### src/rtl/ram_sync_param.sv
// ============================================================================
// Module      : ram_sync_param
// Description : Single-port synchronous RAM, WIDTH x DEPTH, with a registered
//               read port and valid strobe, plus a clear sequencer that walks
//               every address writing zero.
//               Optional build macro RAM_PARITY_EN adds a stored even-parity
//               bit per word and reports a registered parity error on reads.
// Revision    : 1.0 - initial release
// ============================================================================
`default_nettype none

module ram_sync_param #(
  parameter  int WIDTH  = 8,
  parameter  int DEPTH  = 16,
  localparam int ADDR_W = $clog2(DEPTH)
) (
  input  logic              clk,
  input  logic              rst,
  input  logic              cs,
  input  logic              rw,
  input  logic [ADDR_W-1:0] addr,
  input  logic [WIDTH-1:0]  d_in,
  input  logic              clr,
  output logic [WIDTH-1:0]  d_out,
  output logic              rd_valid,
  output logic              busy,
  output logic              parity_err
);

  localparam logic [0:0] IDLE  = 1'b0;
  localparam logic [0:0] CLEAR = 1'b1;

  localparam logic [ADDR_W-1:0] PTR_LAST = ADDR_W'(DEPTH - 1);

  logic [WIDTH-1:0]  mem [DEPTH];
`ifdef RAM_PARITY_EN
  logic              par [DEPTH];
`endif

  logic [0:0]        state_q,      state_d;
  logic [ADDR_W-1:0] ptr_q,        ptr_d;
  logic [WIDTH-1:0]  d_out_q,      d_out_d;
  logic              rd_valid_q,   rd_valid_d;
  logic              parity_err_q, parity_err_d;

  logic              mem_we;
  logic [ADDR_W-1:0] mem_waddr;
  logic [WIDTH-1:0]  mem_wdata;

  // Next-state, read-data and memory write-port selection
  always_comb begin
    state_d      = state_q;
    ptr_d        = ptr_q;
    d_out_d      = d_out_q;
    rd_valid_d   = 1'b0;
    parity_err_d = 1'b0;
    mem_we       = 1'b0;
    mem_waddr    = addr;
    mem_wdata    = d_in;
    case (state_q)
      CLEAR: begin
        // Host accesses and clr are ignored while the sequencer owns the array
        mem_we    = 1'b1;
        mem_waddr = ptr_q;
        mem_wdata = '0;
        ptr_d     = ptr_q + ADDR_W'(1);
        if (ptr_q == PTR_LAST) begin
          state_d = IDLE;
        end
      end
      default: begin
        if (clr) begin
          // clr takes priority; any access presented alongside it is dropped
          state_d = CLEAR;
          ptr_d   = '0;
        end else if (cs) begin
          if (rw) begin
            mem_we = 1'b1;
          end else begin
            d_out_d    = mem[addr];
            rd_valid_d = 1'b1;
`ifdef RAM_PARITY_EN
            parity_err_d = ^{mem[addr], par[addr]};
`endif
          end
        end
      end
    endcase
  end

  // Control and read-port registers
  always_ff @(posedge clk) begin
    if (rst) begin
      state_q      <= CLEAR;
      ptr_q        <= '0;
      d_out_q      <= '0;
      rd_valid_q   <= 1'b0;
      parity_err_q <= 1'b0;
    end else begin
      state_q      <= state_d;
      ptr_q        <= ptr_d;
      d_out_q      <= d_out_d;
      rd_valid_q   <= rd_valid_d;
      parity_err_q <= parity_err_d;
    end
  end

  // Storage array; no reset, contents are zeroed by the clear sequencer
  always_ff @(posedge clk) begin
    if (mem_we && !rst) begin
      mem[mem_waddr] <= mem_wdata;
`ifdef RAM_PARITY_EN
      par[mem_waddr] <= ^mem_wdata;
`endif
    end
  end

  assign d_out      = d_out_q;
  assign rd_valid   = rd_valid_q;
  assign busy       = (state_q == CLEAR);
  assign parity_err = parity_err_q;

endmodule

`default_nettype wire
### config.mk
export PLATFORM = asap7
export DESIGN_NAME = ram_sync_param
export DESIGN_NICKNAME = d
export VERILOG_FILES = /design/src/rtl/ram_sync_param.sv
export SDC_FILE = /design/constraint.sdc
export NUM_CORES = 1
export LEC_CHECK = 0
export CORE_MARGIN = 1
export CORE_UTILIZATION = 60
export CORNER = WC
export DETAILED_ROUTE_END_ITERATION = 6
export DONT_BUFFER_PORTS = 1
export HOLD_SLACK_MARGIN = 8.0
export PLACE_DENSITY = 0.78
export SLEW_MARGIN = 40
export SYNTH_ARGS = -nofsm -noshare
export SYNTH_HDL_FRONTEND = slang
export SYNTH_SLANG_ARGS = --single-unit
### constraint.sdc
# times in ps, capacitances in fF
create_clock -name clk -period 580 [get_ports clk]
set_input_delay 174 -clock clk [delete_from_list [all_inputs] [get_ports clk]]
set_output_delay 174 -clock clk [all_outputs]
set_load 10 [all_outputs]
### Word-level counts from Yosys, hierarchy flattened

Memory sizes are Yosys's and may differ from the RTL's. A register that Yosys moved wholly into a read port is not among the register bits.
Cells that the tools add are included.

* flip-flop bits (word level): 6
* RAM bits: 128
* input port bits: 17
* memories: 1

Memory list
* mem: depth 16, bits a word 8, read ports 1, clocked after Yosys merged registers in 1, write ports 1, RTL line 35 `logic [WIDTH-1:0] mem [DEPTH];`

* $add $sub $neg: 1
* equal/unequal tests: 1
* mux-type cells: 14
* bitwise logic cells: 4
* reduce and logical (&&, ||, !) cells: 5

Operator list (number)
* 4-bit two-way mux: 3
* 1-bit two-way mux: 10
* 8-bit two-way mux: 1
* 4-bit by 1-bit adder with 4-bit output (second input constant): 1
* 4-bit equality test (second input constant): 1
* 1-bit NOT: 4
* 4-bit AND reduction: 1
* 4-bit OR reduction: 1
* 2-bit nonzero test: 1
* 1-bit logical AND: 1
* 1-bit logical NOT: 1

### Longest topological paths before layout

Gate-level depths: netlist of run 1.

* word-level depth: 7
* depth in mapped cells: 9
* depth with buffers taken out: 6

### Worst setup path before layout of run 1

OpenSTA, ideal clock, no wires.

* kind: in2reg
* from: in addr[1]
* to: mem mem[14][2]
* data arrival time: 444.5 ps
* required time: 551.2 ps
* path slack: 106.7 ps
* cell stages on the path: 6
* buffers on the path: 1
* path through: BUFx2 INVx1 OR3x1 AND2x2 NOR2x1 OA21x2

* word-level cells in the longest chain between the ends: 1

RTL lines
* start: declaration: RTL line 21 `input logic [ADDR_W-1:0] addr,`
* 4-bit two-way mux: RTL line 60 `case (state_q)`
* end: declaration: RTL line 35

Every way passes these cells.

### Worst setup path after layout of run 1

* from: reg state_q, in the netlist busy
* to: out busy

RTL lines
* start: declaration: RTL line 40 `logic [0:0] state_q, state_d;`
* start signal: assignment: RTL line 100 `state_q <= state_d;`
* end: declaration: RTL line 26 `output logic busy,`

No word-level cell between the ends.

==> results.sh, run 1 <==
export IMPL_status="complete, no violations"
export IMPL_grt_usage_pct=11.7
export IMPL_hold_path_class="input pin to register"
export IMPL_dieWidth_um=15.0
export IMPL_clk_path_buf_depth=2
export IMPL_synth_flop_cell="DFFHQNx1"
export IMPL_grt_overflow_total=0
export IMPL_fmax_mhz=1900
export IMPL_grt_max_degree=80
export IMPL_cp_slowest_cell="DFFHQNx2"
export IMPL_ant_nets=0
export IMPL_avgRoutedWirePerCell_um=2.50
export IMPL_period_share_pct=90.6
export IMPL_clock_root_buffer="BUFx4"
export IMPL_ys_seq_elements=142
export IMPL_min_delay_start="rst"
export IMPL_synth_area_leaders="DFFHQNx1, AOI21x1, AND3x1"
export IMPL_post_cts_setup_buffer_count=0
export IMPL_leakage_nw=1370
export IMPL_maxSlewHeadroom_pct=42.4
export IMPL_finalPower_mw=0.627
export IMPL_m4_length_um=292
export IMPL_worstSetupPathType="register to output pin"
export IMPL_wl_mm=2.16
export IMPL_holdPathStages=1
export IMPL_synthCells=772
export IMPL_synth_top_cell_by_area="DFFHQNx1"
export IMPL_drt_iter0_markers=197
export IMPL_rsz0062_at_grt="no"
export IMPL_crit_path_end_kind="output pin"
export IMPL_netlist_area_um2=101
export IMPL_p_per_area_mw_per_mm2=5900
export IMPL_maxUsedRoutingLayer="M5"
export IMPL_syn_to_final_growth_pct=5.25
export IMPL_finClkSkew_ps=6.84
export IMPL_tightest_slew_ps=184
export IMPL_ys_seq_area_share_pct=41.0
export IMPL_crit_path_start_kind="register"
export IMPL_cts_buffers_inserted=17
export IMPL_worst_ep_required_time_ps=406
export IMPL_clkTransAtPathRegs_ps=22
export IMPL_yosysUniqueCellTypes=34
export IMPL_rrSetupSlack_ps=65
export IMPL_die_h_um=15.0
export IMPL_rr_endpoint="mem[6][1]"
export IMPL_holdBufCountCts=0
export IMPL_drive_gt1_share_pct=24.3
export IMPL_rows=47
export IMPL_slew_viol_final=0
export IMPL_crit_path_max_fanout=13
export IMPL_initial_core_util_pct=61.7
export IMPL_synth_nets=789
export IMPL_wl_m2_um=748
export IMPL_yosysWarnings=1
export IMPL_regArea_um2=41.4
export IMPL_period_minus_slack_ps=525
export IMPL_maxCapViolations=0
export IMPL_place_congestion=0.585
export IMPL_grt_pass1_vias=6233
export IMPL_drt_pass1_iterations=4
export IMPL_hold_viol_final=0
export IMPL_io_buffers=0
export IMPL_synth_top_cells_by_count="DFFHQNx1, AND3x1, AOI21x1"
export IMPL_wl_m3_mm=1.09
export IMPL_synth_top_area_share_pct=41.0
export IMPL_viasPerCell=8.09
export IMPL_io_pins=28
export IMPL_path_cells="INVx2 > BUFx2"
export IMPL_cp_arrival_ps=351
export IMPL_clk_latency_ps=125
export IMPL_hpwl_mm=1.53
export IMPL_cts_htree_levels=4
export IMPL_grt_pass1_wl_mm=3.28
export IMPL_fill_cells=835
export IMPL_ir_drop_v=0.00214
export IMPL_synth_most_common_cell="DFFHQNx1"
export IMPL_dr_total_vias=6974
export IMPL_async_reset_ff_share_pct=0
export IMPL_worst_r2r_cell_count=6
export IMPL_cts_sinks=142
export IMPL_route_detailed_drc=0
export IMPL_hold_end="ptr_q[3]"
export IMPL_core_area_um2=164
export IMPL_setup_violations=0
export IMPL_reg2reg_from="busy"
export IMPL_post_route_util_pct=65.0
export IMPL_syn_area_per_cell_um2=0.131
export IMPL_cp_slowest_stage_delay_ps=96
export IMPL_nNetsFinal=773
export IMPL_cts_tree="built"
export IMPL_die_area_um2=224
export IMPL_tns_ps=0
export IMPL_cts_resized=0
export IMPL_antenna_cells=0
export IMPL_multi_input_area_um2=52.7
## placed cells by master (no fill, tap or decap), drive strengths merged, types with 2 or more instances in the layout
master	instances
OR3	39
OAI21	25
BUF	59
AO221	16
AND3	95
INV	35
OA211	17
OR2	6
AND2	70
OAI22	5
AO32	2
AND4	2
AO21	77
NAND2	42
AOI22	9
NOR2	26
AOI21	75
DFFHQN	142
OA21	18
OR4	2
## critical path: cells and delay by family, from the launching register on
kind | cells | cell delay [ps]
buffers and inverters | 2 | 127
flip-flops | 1 | 96
## cell type report
cell class | instances | area share, %
Multi-Input combinational cell | 531 | 49.5
Sequential cell | 142 | 38.9
Clock buffer | 29 | 4.81
Timing Repair Buffer | 30 | 2.58
Tap cell | 94 | 2.58
Inverter | 33 | 1.40
Clock inverter | 2 | 0.137
Tie cell | 1 | 0.0411
## report_power, final
part	total, mW	switching, mW	internal [mW]
Sequential	0.319	0.0269	0.292
Clock	0.224	0.0843	0.140
Combinational	0.0835	0.0377	0.0450
Total	0.627	0.149	0.477
## per-layer routing
metal	vias up	GRT usage, %
M1	2654	-
M2	3751	27.1
M3	535	23.7
M4	34	3.56
M5	0	2.58
M6	0	0
M7	-	0
## cells by family (layout without fill, tap and decap cells)
group	after synthesis	count (layout)	share of synthesized area (%)
other cells	1	1	0.0433
compound gates	246	246	27.0
buf+inv	98	94	6.87
simple gates	283	283	24.8
xor+xnor	2	2	0.317
flops	142	142	41.0
## metrics by stage
stage | std cells | hold slack [ps] | instance area (um^2) | worst slack [ps]
detailed placement | 823 | 75.8 | 100 | 64.9
finish | 862 | 38.3 | 106 | 54.7
CTS | 854 | 36.6 | 106 | 54.5
floorplan | 772 | 73.1 | 101 | 107
global placement | 819 | 74.9 | 99.8 | 73.8
global route | 862 | 29.7 | 106 | 37.5
## worst max path at each step
stage          slack [ps]    start  cells after the start         end
6_report               55     busy                      2        busy
5_1_grt                37     busy                      2        busy
4_1_cts                55     busy                      2        busy
3_5_place_dp           65      clr                      5   mem[1][5]
3_3_place_gp           74      clr                      5   mem[0][6]
2_1_floorplan         107  addr[1]                      6  mem[14][2]
## flip-flops by register name, summed over array words and instances, names as in the netlist
register  cells
busy          1
mem         128
d_out         8
rd_valid      1
ptr_q         4
(Power assumes the default switching activity.)
==> run 2, diff against run 1 <==
--- a/config.mk
+++ b/config.mk
@@ -5,6 +5,7 @@
 export SDC_FILE = /design/constraint.sdc
 export NUM_CORES = 1
 export LEC_CHECK = 0
+export CORE_ASPECT_RATIO = 1.4
 export CORE_MARGIN = 1
 export CORE_UTILIZATION = 60
 export CORNER = WC
==> run 2 against run 1 <==
Effect of this change:
- global-route usage grew 0.38 points
- setup slack gained 4.7 ps
- non-clock buffer count grew 2
- final area grew 0.86%
- critical path type unchanged
- wire length grew 1.3%
- fmax grew 0.91%
==> results.sh, run 2 (synthesis gave the netlist of run 1 again) <==
export IMPL_dp_slack_ps=69.9
export IMPL_crit_path_max_fanout=10
export IMPL_postPlaceCellArea_um2=101
export IMPL_dieWidth_um=13.0
export IMPL_wl_m3_mm=1.21
export IMPL_crit_end="busy"
export IMPL_regArea_um2=41.4
export IMPL_clk_path_buf_depth=2
export IMPL_crit_buf_inv=2
export IMPL_cts_htree_levels=4
export IMPL_crit_path_end_kind="output pin"
export IMPL_rrSetupSlack_ps=62
export IMPL_worst_ep_required_time_ps=406
export IMPL_setup_ws_ps=59.4
export IMPL_leakage_nw=1380
export IMPL_hold_path_class="input pin to register"
export IMPL_avgRoutedWirePerCell_um=2.48
export IMPL_cts_buffers_inserted=17
export IMPL_crit_path_start_kind="register"
export IMPL_tightest_slew_ps=183
export IMPL_ir_drop_v=0.00395
export IMPL_largest_register="mem"
export IMPL_place_congestion=0.574
export IMPL_fmax_mhz=1920
export IMPL_clkTransAtPathRegs_ps=22
export IMPL_die_area_um2=225
export IMPL_holdBufCountCts=0
export IMPL_nNetsFinal=775
export IMPL_die_h_um=17.4
export IMPL_fill_cells=838
export IMPL_clk_latency_ps=125
export IMPL_grt_max_degree=80
export IMPL_cts_resized=0
export IMPL_viasPerCell=7.93
export IMPL_layout_common_cells="DFFHQNx1, AND3x1, AOI21x1, AO21x1, AND2x2"
export IMPL_wl_m2_um=699
export IMPL_m4_length_um=217
export IMPL_core_area_um2=165
export IMPL_route_detailed_drc=0
export IMPL_rr_endpoint="mem[0][7]"
export IMPL_critPathTopFamily="flip-flops"
export IMPL_io_pins=28
export IMPL_status="complete, no violations"
export IMPL_clock_root_buffer="BUFx4"
export IMPL_cts_sinks=142
export IMPL_cp_slowest_cell="DFFHQNx2"
export IMPL_ant_nets=0
export IMPL_largest_reg_flops=128
export IMPL_finalPower_mw=0.640
export IMPL_grt_usage_pct=12.1
export IMPL_wl_mm=2.19
export IMPL_io_buffers=0
export IMPL_rsz0062_at_grt="no"
export IMPL_drt_pass1_iterations=6
export IMPL_cp_slowest_stage_delay_ps=119
export IMPL_hpwl_mm=1.60
export IMPL_antenna_cells=0
export IMPL_hold_viol_final=0
export IMPL_multi_input_area_um2=52.7
export IMPL_path_cells="INVx2 > BUFx5"
export IMPL_path_depth=2
export IMPL_period_minus_slack_ps=521
export IMPL_worstSetupPathType="register to output pin"
export IMPL_cp_startpoint="busy"
export IMPL_grt_pass1_wl_mm=3.36
export IMPL_rows=56
export IMPL_setup_violations=0
export IMPL_worst_r2r_cell_count=6
export IMPL_grt_overflow_total=0
export IMPL_grt_pass1_vias=6240
export IMPL_cp_arrival_ps=347
export IMPL_fin_area_um2=107
export IMPL_initial_core_util_pct=61.3
export IMPL_cts_tree="built"
export IMPL_tns_ps=0
export IMPL_p_per_area_mw_per_mm2=5970
export IMPL_slew_viol_final=0
export IMPL_drt_iter0_markers=146
export IMPL_reg2reg_from="busy"
export IMPL_drive_gt1_share_pct=24.5
export IMPL_syn_to_final_growth_pct=6.16
export IMPL_maxSlewHeadroom_pct=42.7
export IMPL_finClkSkew_ps=8.93
export IMPL_maxCapViolations=0
export IMPL_period_share_pct=89.8
export IMPL_layout_commonest_cell="DFFHQNx1"
export IMPL_dr_total_vias=6997
export IMPL_post_cts_setup_buffer_count=0
run 2: layout make-up:
cell class | instances | share of cell area, %
Clock buffer | 26 | 4.88
Multi-Input combinational cell | 531 | 49.1
Sequential cell | 142 | 38.6
Tap cell | 112 | 3.04
Tie cell | 1 | 0.0408
Clock inverter | 5 | 0.408
Inverter | 33 | 1.39
Timing Repair Buffer | 32 | 2.54
run 2: where the power goes:
group	switching, mW	total, mW	internal (mW)
Sequential	0.0263	0.319	0.292
Combinational	0.0382	0.0834	0.0444
Clock	0.0881	0.238	0.150
run 2: through the flow:
| stage | utilization [%] | hold WS, ps | instances |
|---|---|---|---|
| detailed placement | 61.2 | 75.4 | 843 |
| finish | 65.1 | 39.4 | 882 |
| global route | 65.1 | 31.2 | 882 |
| global placement | 60.8 | 74.9 | 836 |
| CTS | 64.6 | 38.5 | 874 |
| floorplan | - | 73.1 | 772 |
run 2: worst min path at each step:
stage	start	endpoint	slack [ps]	cells past startpoint
after floorplan	mem[13][0]	mem[13][0]	73	1
after global placement	mem[13][7]	mem[13][7]	75	1
after detailed placement	mem[13][4]	mem[13][4]	75	1
after CTS	rst	ptr_q[3]	38	1
after global routing	rst	ptr_q[3]	31	1
final	rst	ptr_q[3]	39	1
run 2: metal layers:
layer  global-route usage, %  share of wire, %  up-vias
M1                         -                 -     2658
M7                         0                 0        -
M4                      3.35               9.9       61
M5                      2.69               2.3        3
M6                         0              0.14        0
M2                      24.7                32     3816
M3                      27.6                56      459
==> run 3, diff against run 2 <==
--- a/config.mk
+++ b/config.mk
@@ -5,14 +5,17 @@
 export SDC_FILE = /design/constraint.sdc
 export NUM_CORES = 1
 export LEC_CHECK = 0
+export CELL_PAD_IN_SITES_DETAIL_PLACEMENT = 1
+export CELL_PAD_IN_SITES_GLOBAL_PLACEMENT = 1
 export CORE_ASPECT_RATIO = 1.4
 export CORE_MARGIN = 1
-export CORE_UTILIZATION = 60
+export CORE_UTILIZATION = 51
 export CORNER = WC
 export DETAILED_ROUTE_END_ITERATION = 6
 export DONT_BUFFER_PORTS = 1
+export GPL_ROUTABILITY_DRIVEN = 0
 export HOLD_SLACK_MARGIN = 8.0
-export PLACE_DENSITY = 0.78
+export PLACE_DENSITY_LB_ADDON = 0.1
 export SLEW_MARGIN = 40
 export SYNTH_ARGS = -nofsm -noshare
 export SYNTH_HDL_FRONTEND = slang
==> run 3 against run 2 <==
Effect of this change:
- combinational power is 1% higher
- sequential power hardly changed
- non-clock buffer count is 5 higher
- sequential cell count stayed put
- hold slack worse by 0.23 ps
- clock skew hardly changed
- die area is 15% higher
- final area is 1.1% higher
- wire length is 12% higher
- critical path depth stayed put
- first-iteration DRC count is 34% higher
- critical endpoint unchanged
- largest cell class unchanged
- largest power group unchanged
==> results.sh, run 3 (synthesis gave the netlist of run 1 again) <==
export IMPL_status="complete, no violations"
export IMPL_drt_pass1_iterations=4
export IMPL_antenna_cells=0
export IMPL_grt_usage_pct=11.8
export IMPL_placed_cells=862
export IMPL_die_h_um=18.7
export IMPL_ant_nets=0
export IMPL_leakage_nw=1400
export IMPL_avgRoutedWirePerCell_um=2.73
export IMPL_post_route_util_pct=55.7
export IMPL_holdBufCountCts=0
export IMPL_clkTransAtPathRegs_ps=25
export IMPL_cp_arrival_ps=361
export IMPL_ir_drop_v=0.00203
export IMPL_hold_viol_final=0
export IMPL_worst_hold_slack_ps=39.2
export IMPL_p_per_area_mw_per_mm2=6060
export IMPL_worstSetupPathType="register to output pin"
export IMPL_io_pins=28
export IMPL_cts_sinks=142
export IMPL_cts_tree="built"
export IMPL_wl_mm=2.46
export IMPL_hpwl_mm=1.80
export IMPL_setup_ws_ps=45.1
export IMPL_cts_buffers_inserted=17
export IMPL_post_cts_setup_buffer_count=0
export IMPL_hold_path_class="input pin to register"
export IMPL_tightest_slew_ps=176
export IMPL_grtUsagem2_pct=24.8
export IMPL_fmax_mhz=1870
export IMPL_setup_violations=0
export IMPL_crit_path_max_fanout=9
export IMPL_instances_no_fill=898
export IMPL_rsz0062_at_grt="no"
export IMPL_grt_pass1_wl_mm=3.74
export IMPL_rows=61
export IMPL_gr_max_usage_layer="M3"
export IMPL_viasPerCell=7.77
export IMPL_grt_overflow_total=0
export IMPL_finalPower_mw=0.657
export IMPL_m4_usage_pct=2.63
export IMPL_cts_resized=0
export IMPL_tns_ps=0
export IMPL_grt_use_m3_pct=26.6
export IMPL_clk_latency_ps=126
export IMPL_cp_startpoint="busy"
export IMPL_postPlaceCellArea_um2=102
export IMPL_core_area_um2=195
export IMPL_clock_root_buffer="BUFx4"
export IMPL_reg2reg_from="busy"
export IMPL_layout_commonest_cell="DFFHQNx1"
export IMPL_grt_max_degree=80
export IMPL_route_detailed_drc=0
export IMPL_slew_viol_final=0
export IMPL_clk_path_buf_depth=2
export IMPL_nNetsFinal=780
export IMPL_io_buffers=0
export IMPL_period_share_pct=92.2
export IMPL_finClkSkew_ps=8.94
export IMPL_min_delay_start="rst"
export IMPL_fill_cells=1336
export IMPL_die_area_um2=259
export IMPL_largest_reg_flops=128
export IMPL_dr_total_vias=6979
export IMPL_dp_slack_ps=56.8
export IMPL_drt_iter0_markers=196
export IMPL_maxSlewHeadroom_pct=45.0
export IMPL_fin_area_um2=108
export IMPL_period_minus_slack_ps=535
export IMPL_dieWidth_um=13.9
export IMPL_cts_htree_levels=4
export IMPL_crit_path_start_kind="register"
export IMPL_largest_register="mem"
export IMPL_layout_common_cells="DFFHQNx1, AND3x1, AOI21x1, AO21x1, AND2x2"
export IMPL_worst_ep_required_time_ps=406
export IMPL_initial_core_util_pct=51.9
export IMPL_grt_pass1_vias=6681
export IMPL_crit_path_end_kind="output pin"
export IMPL_maxCapViolations=0
export IMPL_syn_to_final_growth_pct=7.34
export IMPL_drive_gt1_share_pct=25.1
==> run 3: path summary, 6_finish.rpt <==
check               endpoint  slack (ps)  cells past startpoint
hold reg to reg   mem[13][3]          75                      1
hold / removal      ptr_q[3]          39                      1
setup reg to reg   mem[4][1]          64                      6
setup / recovery        busy          45                      2
==> run 3: layout make-up <==
type	instances	area [um^2]	area share, %
Multi-Input combinational cell	531	52.7	48.6
Sequential cell	142	41.4	38.2
Clock buffer	25	5.39	4.97
Tap cell	122	3.56	3.28
Timing Repair Buffer	37	3.22	2.97
Inverter	33	1.49	1.37
Clock inverter	7	0.685	0.632
Tie cell	1	0.0437	0.0403
==> run 3: routing by layer <==
metal / vias to the layer above / routed length [um]
M1: 2669 / -
M2: 3932 / 896
M3: 331 / 1330
M4: 45 / 170
M5: 2 / 56
M6: 0 / 0
M7: - / 0
==> run 3: where the power goes <==
| part | switching (mW) | total, mW | internal [mW] | leakage (nW) |
|---|---|---|---|---|
| Sequential | 0.0260 | 0.318 | 0.292 | 449 |
| Clock | 0.0959 | 0.255 | 0.159 | 124 |
| Combinational | 0.0388 | 0.0845 | 0.0449 | 826 |
==> run 3: critical path, cell delays in order, from the launching register on <==
cell,delay (ps)
DFFHQNx2,122
INVx2,43
BUFx5,64
